$ cat src/rtl/serial_a_paralelo_sync.sv
// Serial-to-parallel receiver with comma-based byte alignment.
// Hunts for COM_SYM bit by bit, then needs SYNC_COUNT aligned commas before delivering bytes.
module serial_a_paralelo_sync #(
    parameter logic [7:0]  COM_SYM    = 8'hBC,
    parameter logic [7:0]  IDLE_SYM   = 8'h7C,
    parameter int unsigned SYNC_COUNT = 4
) (
    input  logic       clk32f,
    input  logic       reset,
    input  logic       data_in,
    output logic       active,
    output logic [7:0] data_out,
    output logic       valid_out,
    output logic       idle_out
);

    typedef enum logic [1:0] {HUNT, SYNC, ACTIVE} state_t;

    localparam logic [4:0] SYNC_MAX = 5'(SYNC_COUNT);

    state_t     state, state_nx;
    logic [7:0] sr, sr_nx;
    logic [2:0] bit_cnt, bit_cnt_nx;
    logic [3:0] com_cnt, com_cnt_nx;
    logic [4:0] com_inc;
    logic       active_nx, valid_nx, idle_nx, byte_done;
    logic [7:0] data_nx;

    always_comb begin
        sr_nx      = {sr[6:0], data_in};
        byte_done  = (bit_cnt == 3'd7);
        com_inc    = {1'b0, com_cnt} + 5'd1;
        state_nx   = state;
        bit_cnt_nx = bit_cnt + 3'd1;
        com_cnt_nx = com_cnt;
        active_nx  = active;
        data_nx    = data_out;
        valid_nx   = 1'b0;
        idle_nx    = idle_out;
        case (state)
            HUNT: begin
                bit_cnt_nx = '0;
                if (sr_nx == COM_SYM) begin
                    state_nx   = SYNC;
                    com_cnt_nx = 4'd1;
                end
            end
            SYNC: begin
                if (byte_done) begin
                    if (sr_nx == COM_SYM) begin
                        // Saturate at SYNC_COUNT; reaching it switches to ACTIVE on the same edge
                        if (com_inc >= SYNC_MAX) begin
                            com_cnt_nx = SYNC_MAX[3:0];
                            state_nx   = ACTIVE;
                            active_nx  = 1'b1;
                        end else begin
                            com_cnt_nx = com_inc[3:0];
                        end
                    end else begin
                        state_nx   = HUNT;
                        com_cnt_nx = '0;
                        active_nx  = 1'b0;
                    end
                end
            end
            ACTIVE: begin
                if (byte_done) begin
                    data_nx  = sr_nx;
                    valid_nx = 1'b1;
                    idle_nx  = (sr_nx == IDLE_SYM);
                end
            end
            default: state_nx = HUNT;
        endcase
    end

    always_ff @(posedge clk32f) begin
        if (reset) begin
            state     <= HUNT;
            sr        <= '0;
            bit_cnt   <= '0;
            com_cnt   <= '0;
            active    <= 1'b0;
            data_out  <= '0;
            valid_out <= 1'b0;
            idle_out  <= 1'b0;
        end else begin
            state     <= state_nx;
            sr        <= sr_nx;
            bit_cnt   <= bit_cnt_nx;
            com_cnt   <= com_cnt_nx;
            active    <= active_nx;
            data_out  <= data_nx;
            valid_out <= valid_nx;
            idle_out  <= idle_nx;
        end
    end

endmodule

$ cat config.mk
export PLATFORM = asap7
export DESIGN_NAME = serial_a_paralelo_sync
export DESIGN_NICKNAME = d
export VERILOG_FILES = /design/src/rtl/serial_a_paralelo_sync.sv
export SDC_FILE = /design/constraint.sdc
export NUM_CORES = 1
export LEC_CHECK = 0
export BUFFER_PORTS_ARGS = -buffer_cell BUFx2_ASAP7_75t_R
export CAP_MARGIN = 20
export CORE_MARGIN = 1.2
export CORE_UTILIZATION = 42
export CORNER = TC
export CTS_CLUSTER_DIAMETER = 10
export CTS_CLUSTER_SIZE = 10
export DETAILED_ROUTE_END_ITERATION = 12
export GPL_TIMING_DRIVEN = 0
export HOLD_SLACK_MARGIN = 5.0
export SLEW_MARGIN = 20
export SYNTH_ARGS = -nofsm -noshare
export SYNTH_HDL_FRONTEND = slang
export SYNTH_SLANG_ARGS = --single-unit
$ cat constraint.sdc
# times in ps, capacitances in fF
create_clock -name clk32f -period 365 [get_ports clk32f]
set_input_delay 73 -clock clk32f [delete_from_list [all_inputs] [get_ports clk32f]]
set_output_delay 73 -clock clk32f [all_outputs]
set_load 1 [all_outputs]
# Yosys cells after proc, flatten, opt, wreduce, memory -nomap -nowiden
# Index checks and enable logic that the tools add are counted.
# Widths: inputs -> output; s select.
# totals
elab_cells	42
ff_bits	27
# op_classes
reduce_logical	8
add_sub_neg	2
eq_ne	9
n_bitwise	1
order_cmp	1
mux	13
# op_table
operator	count
$mux 4	4
$eq 8x7->1 const B	1
$eq 8x8->1 const B	1
$mux 2	4
$pmux 4 s2	1
$pmux 2 s3	1
$reduce_and 3->1	2
$add 4x1->5 const B	1
$ge 5x3->1 const B	1
$ne 2x2->1 const B	2
$reduce_and 4->1	1
$reduce_or 2->1	2
$add 3x1->3 const B	1
$eq 3x3->1 const B	1
$mux 1	3
$ne 3x3->1 const B	1
$eq 2x1->1 const B	1
$eq 2x2->1 const B	1
$logic_not 2->1	1
$ne 2x1->1 const B	1
$reduce_and 2->1	1
$reduce_bool 2->1	1
$not 1->1	1

# Longest topological paths before layout
# Gate-level depths: netlist (run 1).
# depth
depth_word	6
depth_mapped	6
ltp_nobuf	5

# Worst setup path before layout (run 1)
# Ideal clock, no wire load.
# synth_path
path_type	input port to flip-flop
from	in data_in
to	reg com_cnt[1]
slack_ps	119.2
stages	4
required_time_ps	358.2
path_buffers	0
arrival_time_ps	239.1
path_cell_list	OR4x1 OR4x2 AO32x1 OA211x2
# synth_between
elab_chain_len	4
elab_cells_between_ends	6
classes_between	2 x eq/ne; 3 x mux; 1 x reduce/logical
# synth_lines
item	line_no	text
start, declared	10	input logic data_in,
$eq 8x8->1 *	43, 50	
$mux 4	50	if (sr_nx == COM_SYM) begin
$mux 4	49	if (byte_done) begin
$pmux 4 s2	40	case (state)
end signal, assigned	91	com_cnt <= com_cnt_nx;
end, declared	24	logic [3:0] com_cnt, com_cnt_nx;
# Mark *: on every way between the ends. The rest lies on a longest branch, timed or not. The select of a mux whose other input is x is not followed.
# A chain may end at the register's enable or synchronous reset.

# Worst setup path after layout (run 1)
# layout_path
from	reg sr[0]
to	reg com_cnt[1]
# layout_between
elab_chain_len	4
elab_cells_between_ends	6
classes_between	2 x eq/ne; 3 x mux; 1 x reduce/logical
# layout_lines
item	line_no	text
start, declared	22	logic [7:0] sr, sr_nx;
start signal, assigned	89	sr <= sr_nx;
$eq 8x8->1 *	43, 50	
$mux 4	50	
$mux 4	49	
$pmux 4 s2	40	
# Marked as above.

==> out/metrics.csv, run 1 <==
metric,value,unit
outcome,"complete, no violations",
core area,33.7,um2
cell depth of the worst min-delay path,2,
# port buffers,12,
first-pass GRT wire length,376,um
cell area after synthesis,15.1,um2
Worst path slowest cell,DFFHQNx1,
post-route insts no fill,167,
crit path kind,reg2reg,
grt ovf,0,
total length of routed M4 wires,13,um
pre-CTS setup slack,89.2,ps
Syn Nets,112,
# diodes,0,
post-route antenna net violation count,0,
RSZ-0062 raised after global routing,false,
Die Ht,8.39,um
PwrDens,7010,mW/mm2
drc violations,0,
nets,129,
DR top layer,M5,
critical path required time,417,ps
Clock Latency Late Sink,51,ps
synth unique cells,23,
Period minus WS final,259,ps
period utilisation layout,71.0,%
dpl hpwl,170,um
Worst path max stage delay,65,ps
via/cell ratio,5.57,
Area growth syn-to-layout,15.9,%
post_cts resized,0,
Mapped Cells,109,
M2 wire length,98,um
CTS Buf Count,3,
static leakage,16.4,nW
drt first pass iters,2,
clk_skew,4.83,ps
largest net degree at the start of global routing,16,
Slew headroom,81.2,%
Routed WL,224,um
register area share after synthesis,50.3,%
cts hold-fix bufs,0,
clk slew on worst S/H paths,45,ps
type of element capturing the critical path,flop,
Syn. warnings,1,
startpoint types,flop,
Max Clock Freq,3860,MHz
Initial Util,44.7,%
Seq cells post-synth,26,
Worst Hold Class,in2reg,
clock root buffer,BUFx2,
Slew Limit Fails,0,
M3 Wirelength,105,um
"Hold Vio Cnt, Final",0,
fin util,51.8,%
final worst slack,106,ps
setup TNS,0,ps
GRT Resource Usage Total,4.19,%
"most common cell after layout, fill and taps aside",DFFHQNx1,
Cell Count Post-Placement,163,
"commonest non-fill, non-tap cells in the layout","DFFHQNx1 (26), BUFx2 (18), INVx1 (17)",
Worst VDD drop,2.41,mV
Die X,8.39,um
count of maximum capacitance violations,0,
Initial DRC Count,16,
Final setup viols,0,
critical-path maximum fanout,5,
vias in the first global route,913,
share of layout cells above drive strength 1,36.8,%
row cnt,21,
Worst R2R Setup Slack,106,ps
CTS sink count,26,
"Data arrival, critical path",312,ps
TritonCTS clock tree,done,
Worst Tran Pin Value,60.2,ps
htree depth,1,
"Power, Total",0.000122,W
Final Wtd Congestion,0.475,
die area,70.4,um2
syn_area_per_cell,0.138,um2
vias post-DR,931,
worst r2r path cells,5,
Clock Path Buffers,2,
DR WL/cell,1.34,um
number of setup buffers added after CTS,0,
CP Cell Sequence,INVx1 -> OR4x1 -> OR4x2 -> AO32x1 -> OA211x2,
num ports,14,
==> synthesized netlist by cell type <==
library cell | instances | area share [%]
AOI21x1 | 2 | 1.5
OR2x2 | 3 | 1.7
NAND3x1 | 1 | 1.1
XOR2x2 | 1 | 1.1
OR4x1 | 3 | 2.0
AO32x1 | 1 | 0.77
AO21x1 | 1 | 0.58
AND3x1 | 3 | 1.7
OAI21x1 | 3 | 2.3
OA211x2 | 13 | 10
DFFHQNx1 | 26 | 50
INVx1 | 17 | 4.9
OR3x1 | 3 | 1.7
AOI211x1 | 1 | 1.2
NAND2x1 | 8 | 4.6
BUFx10 | 1 | 1.4
OR5x1 | 1 | 0.77
NOR2x1 | 9 | 5.2
AND2x2 | 5 | 2.9
BUFx2 | 3 | 1.5
OA21x2 | 2 | 1.4
OR4x2 | 1 | 0.77
INVx2 | 1 | 0.39
==> power by group <==
part	total, W	leakage (nW)	internal [W]	switching [W]
logic	0.00000262	10.5	0.000000760	0.00000185
registers	0.0000844	5.70	0.0000839	0.000000493
clock network	0.0000354	0.281	0.00000977	0.0000256
==> flip-flops by register name, indices dropped and copies added, names as in the netlist <==
| signal | flops |
|---|---|
| idle_out | 1 |
| active | 1 |
| sr | 7 |
| com_cnt | 3 |
| bit_cnt | 3 |
| valid_out | 1 |
| data_out | 8 |
| state | 2 |
==> cell families after synthesis <==
| logic type | share of synthesized area [%] |
|---|---|
| simple gates | 22.7 |
| xor+xnor | 1.06 |
| buf+inv | 8.13 |
| compound gates | 17.8 |
| flops | 50.3 |
==> cell type report <==
| type | count | area [um2] |
|---|---|---|
| fill | 178 | 16.2 |
| clock inverter | 1 | 0.0729 |
| sequential | 26 | 7.58 |
| tap | 42 | 1.22 |
| inverter | 18 | 0.802 |
| multi-input combinational | 61 | 6.25 |
| timing repair buffer | 12 | 0.875 |
| buffer | 4 | 0.423 |
| clock buffer | 3 | 0.219 |
==> worst max-delay path: cells and delay by family (launching register included) <==
| family | cells | cell delay [ps] |
|---|---|---|
| compound gates | 2 | 70 |
| buf+inv | 1 | 15 |
| flops | 1 | 65 |
| simple gates | 2 | 110 |
==> through the flow <==
stage                     instance area [um2]  hold WS, ps
after CTS                                17.5         36.5
after global placement                   17.2         55.7
after floorplan                          15.1         53.1
after detailed placement                 17.2         55.8
final                                    17.5         37.8
after global routing                     17.5         35.9
==> per-layer routing <==
layer | vias to the layer above | global-route usage, %
M7 | - | 0
M6 | 0 | 0
M5 | 0 | 1.56
M4 | 9 | 1.49
M3 | 28 | 8.08
M2 | 501 | 9.44
M1 | 393 | -
==> final timing paths <==
kind | startpoint | to
worst max-delay path | sr[0]$_SDFF_PP0_ | com_cnt[1]$_SDFFE_PP0P_
worst min-delay path | data_in | sr[0]$_SDFF_PP0_
worst max register to register | sr[0]$_SDFF_PP0_ | com_cnt[1]$_SDFFE_PP0P_
worst min register to register | sr[0]$_SDFF_PP0_ | sr[1]$_SDFF_PP0_
Power figures use the tool's default switching activity.
==> run 2, diff against run 1 <==
- clock period: 365 -> 250 ps (I/O delays scaled with it)
==> run 2 against run 1 <==
  * The run now ends with negative setup slack unresolved
  * Die area unchanged
  * Setup slack got worse by 110 ps
  * Cell area increased by 3.0%
  * Via count increased by 4.2%
  * Sequential power increased by 46%
  * Worst hold slack got worse by 24 ps
  * Sequential share of layout area decreased by 1.3 points
==> out/metrics.csv, run 2 (synthesis gave the netlist of run 1 again) <==
metric,value,unit,change
PwrDens,10000,mW/mm2,+43%
type of element capturing the critical path,flop,,
Max Clock Freq,3990,MHz,+3.4%
final worst slack,-0.516,ps,-106 ps
Initial Util,44.7,%,unchanged
Worst R2R Setup Slack,-0.5,ps,-106 ps
static leakage,17.5,nW,+6.6%
# diodes,0,,unchanged
startpoint types,flop,,
Biggest register,data_out,,
Worst VDD drop,3.55,mV,+47%
Die X,8.39,um,unchanged
max reg flops,8,,unchanged
# port buffers,12,,unchanged
drt first pass iters,2,,unchanged
"Power, Total",0.000180,W,+47%
failing checks,negative setup slack,,
share of layout cells above drive strength 1,39.7,%,+2.9 points
vias post-DR,970,,+4.2%
Clock Latency Late Sink,51,ps,about the same
vias in the first global route,950,,+4.1%
final instance area,18.0,um2,+3.0%
TritonCTS clock tree,done,,
dpl hpwl,170,um,unchanged
Final setup viols,1,,+1
nets,135,,+4.7%
Period minus WS final,251,ps,-8.59 ps
Area growth syn-to-layout,19.4,%,
Top Registers,"data_out (8), sr (7)",,
Clock Path Buffers,2,,unchanged
outcome,finished with violations,,
critical path required time,289,ps,-129 ps
grt ovf,0,,unchanged
die area,70.4,um2,unchanged
Routed WL,231,um,+3.1%
largest net degree at the start of global routing,16,,unchanged
Worst Tran Pin Value,59.6,ps,-0.561 ps
Slew Limit Fails,0,,unchanged
cts hold-fix bufs,0,,unchanged
row cnt,21,,unchanged
core area,33.7,um2,unchanged
DR WL/cell,1.34,um,-0.45%
count of maximum capacitance violations,0,,unchanged
CTS Buf Count,3,,unchanged
Initial DRC Count,22,,+6
period utilisation layout,100,%,+29 points
clk slew on worst S/H paths,46,ps,about the same
"Data arrival, critical path",289,ps,-22 ps
clock root buffer,BUFx2,,
"commonest non-fill, non-tap cells in the layout","DFFHQNx1 (26), BUFx2 (18), INVx1 (17)",,
RSZ-0062 raised after global routing,true,,
Slew headroom,81.4,%,+0.18 points
num ports,14,,unchanged
Final Wtd Congestion,0.475,,unchanged
"most common cell after layout, fill and taps aside",DFFHQNx1,,
CTS sink count,26,,unchanged
htree depth,1,,unchanged
via/cell ratio,5.61,,+0.58%
first-pass GRT wire length,389,um,+3.5%
crit path kind,reg2reg,,
critical-path maximum fanout,9,,+4
"Hold Vio Cnt, Final",0,,unchanged
drc violations,0,,unchanged
clk_skew,5.48,ps,+0.648 ps
dpl cell area,17.2,um2,unchanged
post-route antenna net violation count,0,,unchanged
GRT Resource Usage Total,4.32,%,+0.14 points
Worst Hold Class,in2reg,,
Die Ht,8.39,um,unchanged
## run 2: changes by cell type in the layout (fill, tap and decap cells not counted)
| cell | before | now |
|---|---|---|
| BUFx3 | 0 | 6 |
## run 2: final timing paths
path	from	to	cells past startpoint
min reg2reg	sr[4]$_SDFF_PP0_	sr[5]$_SDFF_PP0_	1
max reg2reg	bit_cnt[0]$_SDFF_PP0_	state[1]$_SDFFE_PP0P_	5
min	data_in	sr[0]$_SDFF_PP0_	2
max	bit_cnt[0]$_SDFF_PP0_	state[1]$_SDFFE_PP0P_	5
## run 2: worst max-delay path, stage by stage (launching register included)
cell and delay [ps]:
DFFHQNx1 72, OR3x1 48, OR3x1 38, BUFx10 27, OR4x1 40, AOI21x1 13
## run 2: repair_timing
action                     CTS  global route
pin swaps                    3             1
setup buffers                5             1
setup endpoints to repair    2             3
gates resized for setup      0             0
## run 2: power breakdown
part | switching (W) | total, W | internal (W)
clock network | 0.0000378 | 0.0000520 | 0.0000143
logic | 0.00000320 | 0.00000510 | 0.00000188
registers | 0.000000440 | 0.000123 | 0.000122
## run 2: through the flow
step | cells | worst slack [ps] | TNS, ps | hold slack, ps | utilization (%)
after detailed placement | 163 | -5.33 | -6.32 | 55.8 | 51.0
after CTS | 172 | 0.259 | 0 | 13.5 | 53.1
final | 173 | -0.516 | -0.516 | 14.3 | 53.4
after global placement | 163 | -3.98 | -3.98 | 55.7 | 51.0
after floorplan | 109 | 5.26 | 0 | 53.1 | -
after global routing | 173 | -4.97 | -9.13 | 13.4 | 53.4
## run 2: area by class of cell
cell class	instances	area, um2
Fill cell	180	15.7
Tap cell	42	1.22
Sequential cell	26	7.58
Clock inverter	1	0.0729
Clock buffer	3	0.219
Multi-Input combinational cell	61	6.25
Buffer	4	0.423
Inverter	18	0.802
Timing Repair Buffer	18	1.40
## run 2: metal layers
layer	routed length [um]	up-vias	track usage [%]	share of wire [%]
M1	-	405	-	-
M2	101	529	9.61	44
M3	109	27	8.54	47
M4	12	9	1.49	5.2
M5	6	0	1.56	2.6
M6	0	0	0	0
M7	0	-	0	0
==> run 3, diff against run 2 <==
- clock period: 250 -> 220 ps (I/O delays scaled with it)
==> run 3 against run 2 <==
  * The run still ends with negative setup slack unresolved
  * Routed wire length increased by 11%
  * Utilization rose by 3.9 points
  * Setup slack worse by 22 ps
  * Clock power grew 14%
  * Combinational power up 16%
  * Clock skew hardly changed
  * Critical path depth unchanged
  * Highest routed layer unchanged
==> out/metrics.csv, run 3 (synthesis gave the netlist of run 1 again) <==
metric,value,unit,change
outcome,finished with violations,,
failing checks,negative setup slack,,
Worst path slowest cell,DFFHQNx1,,
period utilisation layout,110,%,+10 points
first-pass GRT wire length,421,um,+8.2%
Worst R2R Setup Slack,-23,ps,-22 ps
# diodes,0,,unchanged
share of layout cells above drive strength 1,46.9,%,+7.2 points
grt ovf,0,,unchanged
PwrDens,10600,mW/mm2,+6.1%
Slew headroom,82.9,%,+1.5 points
vias in the first global route,996,,+4.8%
Final Wtd Congestion,0.482,,+1.4%
via/cell ratio,5.63,,+0.45%
critical path required time,272,ps,-16 ps
RSZ-0062 raised after global routing,true,,
worst r2r path cells,5,,unchanged
Initial Util,44.7,%,unchanged
Top Registers,"data_out (8), sr (7)",,
Routed WL,256,um,+11%
dpl hpwl,169,um,-0.24%
Hold EP,sr[0]$_SDFF_PP0_,,
Initial DRC Count,45,,+100%
"commonest non-fill, non-tap cells in the layout","DFFHQNx1 (26), BUFx2 (18), INVx1 (17)",,
htree depth,1,,unchanged
TritonCTS clock tree,done,,
post-route antenna net violation count,0,,unchanged
GRT Resource Usage Total,4.70,%,+0.38 points
# port buffers,12,,unchanged
Final setup viols,9,,+8
crit path kind,reg2reg,,
num ports,14,,unchanged
clk_skew,5.50,ps,+0.0230 ps
static leakage,20.5,nW,+17%
Slew Limit Fails,0,,unchanged
Worst Tran Pin Value,54.7,ps,-4.87 ps
cell depth of the worst min-delay path,2,,unchanged
drc violations,0,,unchanged
core area,33.7,um2,unchanged
FF-to-FF End,com_cnt[1]$_SDFFE_PP0P_,,
cts hold-fix bufs,0,,unchanged
max reg flops,8,,unchanged
Crit path max-delay family,simple AND/OR/NAND/NOR gates,,
CP Cell Sequence,INVx1 -> OR4x1 -> OR4x2 -> AO32x1 -> OA211x2,,
pre-CTS setup slack,-31.3,ps,-26.0 ps
CTS sink count,26,,unchanged
die area,70.4,um2,unchanged
Worst path max stage delay,63,ps,-10 ps
Die Ht,8.39,um,unchanged
Max Clock Freq,4120,MHz,+3.1%
final worst slack,-23.0,ps,-22.5 ps
largest net degree at the start of global routing,16,,unchanged
"Data arrival, critical path",295,ps,+6 ps
Clock Latency Late Sink,51,ps,about the same
drt first pass iters,3,,+1
critical path buffer and inverter count,1,,unchanged
Worst R2R Start,sr[0]$_SDFF_PP0_,,
Worst Hold Class,in2reg,,
DR WL/cell,1.38,um,+3.6%
type of element capturing the critical path,flop,,
CTS Buf Count,3,,unchanged
"Hold Vio Cnt, Final",0,,unchanged
Clock Path Buffers,2,,unchanged
"most common cell after layout, fill and taps aside",DFFHQNx1,,
vias post-DR,1042,,+7.4%
critical hold path startpoint,data_in,,
startpoint types,flop,,
row cnt,21,,unchanged
critical-path maximum fanout,5,,-4
nets,147,,+8.9%
Worst VDD drop,3.19,mV,-10%
clk slew on worst S/H paths,46,ps,about the same
clock root buffer,BUFx2,,
Biggest register,data_out,,
Area growth syn-to-layout,28.0,%,
Die X,8.39,um,unchanged
Period minus WS final,243,ps,-7.53 ps
hold slack,6.63,ps,-7.67 ps
count of maximum capacitance violations,0,,unchanged
-- run 3: changes by cell type in the layout (fill, tap and decap cells not counted), sizes merged --
cell and delta:
BUF +12
-- run 3: final cells by class --
class | count | area, um2
tap | 42 | 1.22
buffer | 4 | 0.496
clock inverter | 1 | 0.0729
multi-input combinational | 61 | 6.39
timing repair buffer | 30 | 2.49
sequential | 26 | 7.58
inverter | 18 | 0.802
clock buffer | 3 | 0.219
fill | 190 | 14.4
-- run 3: worst max-delay path by stage --
stage | to | slack [ps] | depth (start not counted) | startpoint
2_1_floorplan | com_cnt[1]$_SDFFE_PP0P_ | -19 | 5 | sr[0]$_SDFF_PP0_
4_1_cts | com_cnt[1]$_SDFFE_PP0P_ | -26 | 5 | sr[5]$_SDFF_PP0_
3_3_place_gp | com_cnt[1]$_SDFFE_PP0P_ | -32 | 5 | sr[0]$_SDFF_PP0_
3_5_place_dp | com_cnt[1]$_SDFFE_PP0P_ | -31 | 5 | sr[0]$_SDFF_PP0_
5_1_grt | com_cnt[1]$_SDFFE_PP0P_ | -31 | 5 | sr[0]$_SDFF_PP0_
6_report | com_cnt[1]$_SDFFE_PP0P_ | -23 | 5 | sr[0]$_SDFF_PP0_
-- run 3: repair_timing --
| item | CTS | global route |
|---|---|---|
| pin swaps | 8 | 8 |
| gates cloned | 0 | 1 |
| setup endpoints to repair | 15 | 15 |
| setup buffers | 14 | 3 |
| gates resized for setup | 2 | 2 |
-- run 3: routing by layer --
| metal | part of all wire [%] | GRT usage (%) | wire length [um] | vias up |
|---|---|---|---|---|
| M6 | 0 | 0 | 0 | 0 |
| M2 | 39 | 10.3 | 101 | 568 |
| M1 | - | - | - | 429 |
| M5 | 3.9 | 1.80 | 10 | 0 |
| M7 | 0 | 0 | 0 | - |
| M3 | 50 | 9.37 | 129 | 33 |
| M4 | 5.5 | 1.61 | 14 | 12 |
-- run 3: worst reg2reg max path: stages (launching register included) --
cell and delay (ps):
DFFHQNx1 63, INVx1 13, OR4x1 41, OR4x2 57, AO32x1 35, OA211x2 35
-- run 3: report_power, final --
group           total (W)  switching (W)  internal [W]
Combinational  0.00000591     0.00000367    0.00000222
Sequential       0.000140    0.000000454      0.000139
Clock           0.0000592      0.0000430     0.0000162
-- run 3: metrics by stage --
stage | power, W | TNS (ps) | utilization, % | cell area, um2 | cells
after detailed placement | 0.000151 | -190 | 51.0 | 17.2 | 163
after global routing | 0.000210 | -174 | 57.2 | 19.3 | 185
after floorplan | 0.000150 | -55.9 | - | 15.1 | 109
after CTS | 0.000206 | -130 | 55.9 | 18.8 | 181
after global placement | 0.000151 | -188 | 51.0 | 17.2 | 163
final | 0.000205 | -102 | 57.2 | 19.3 | 185
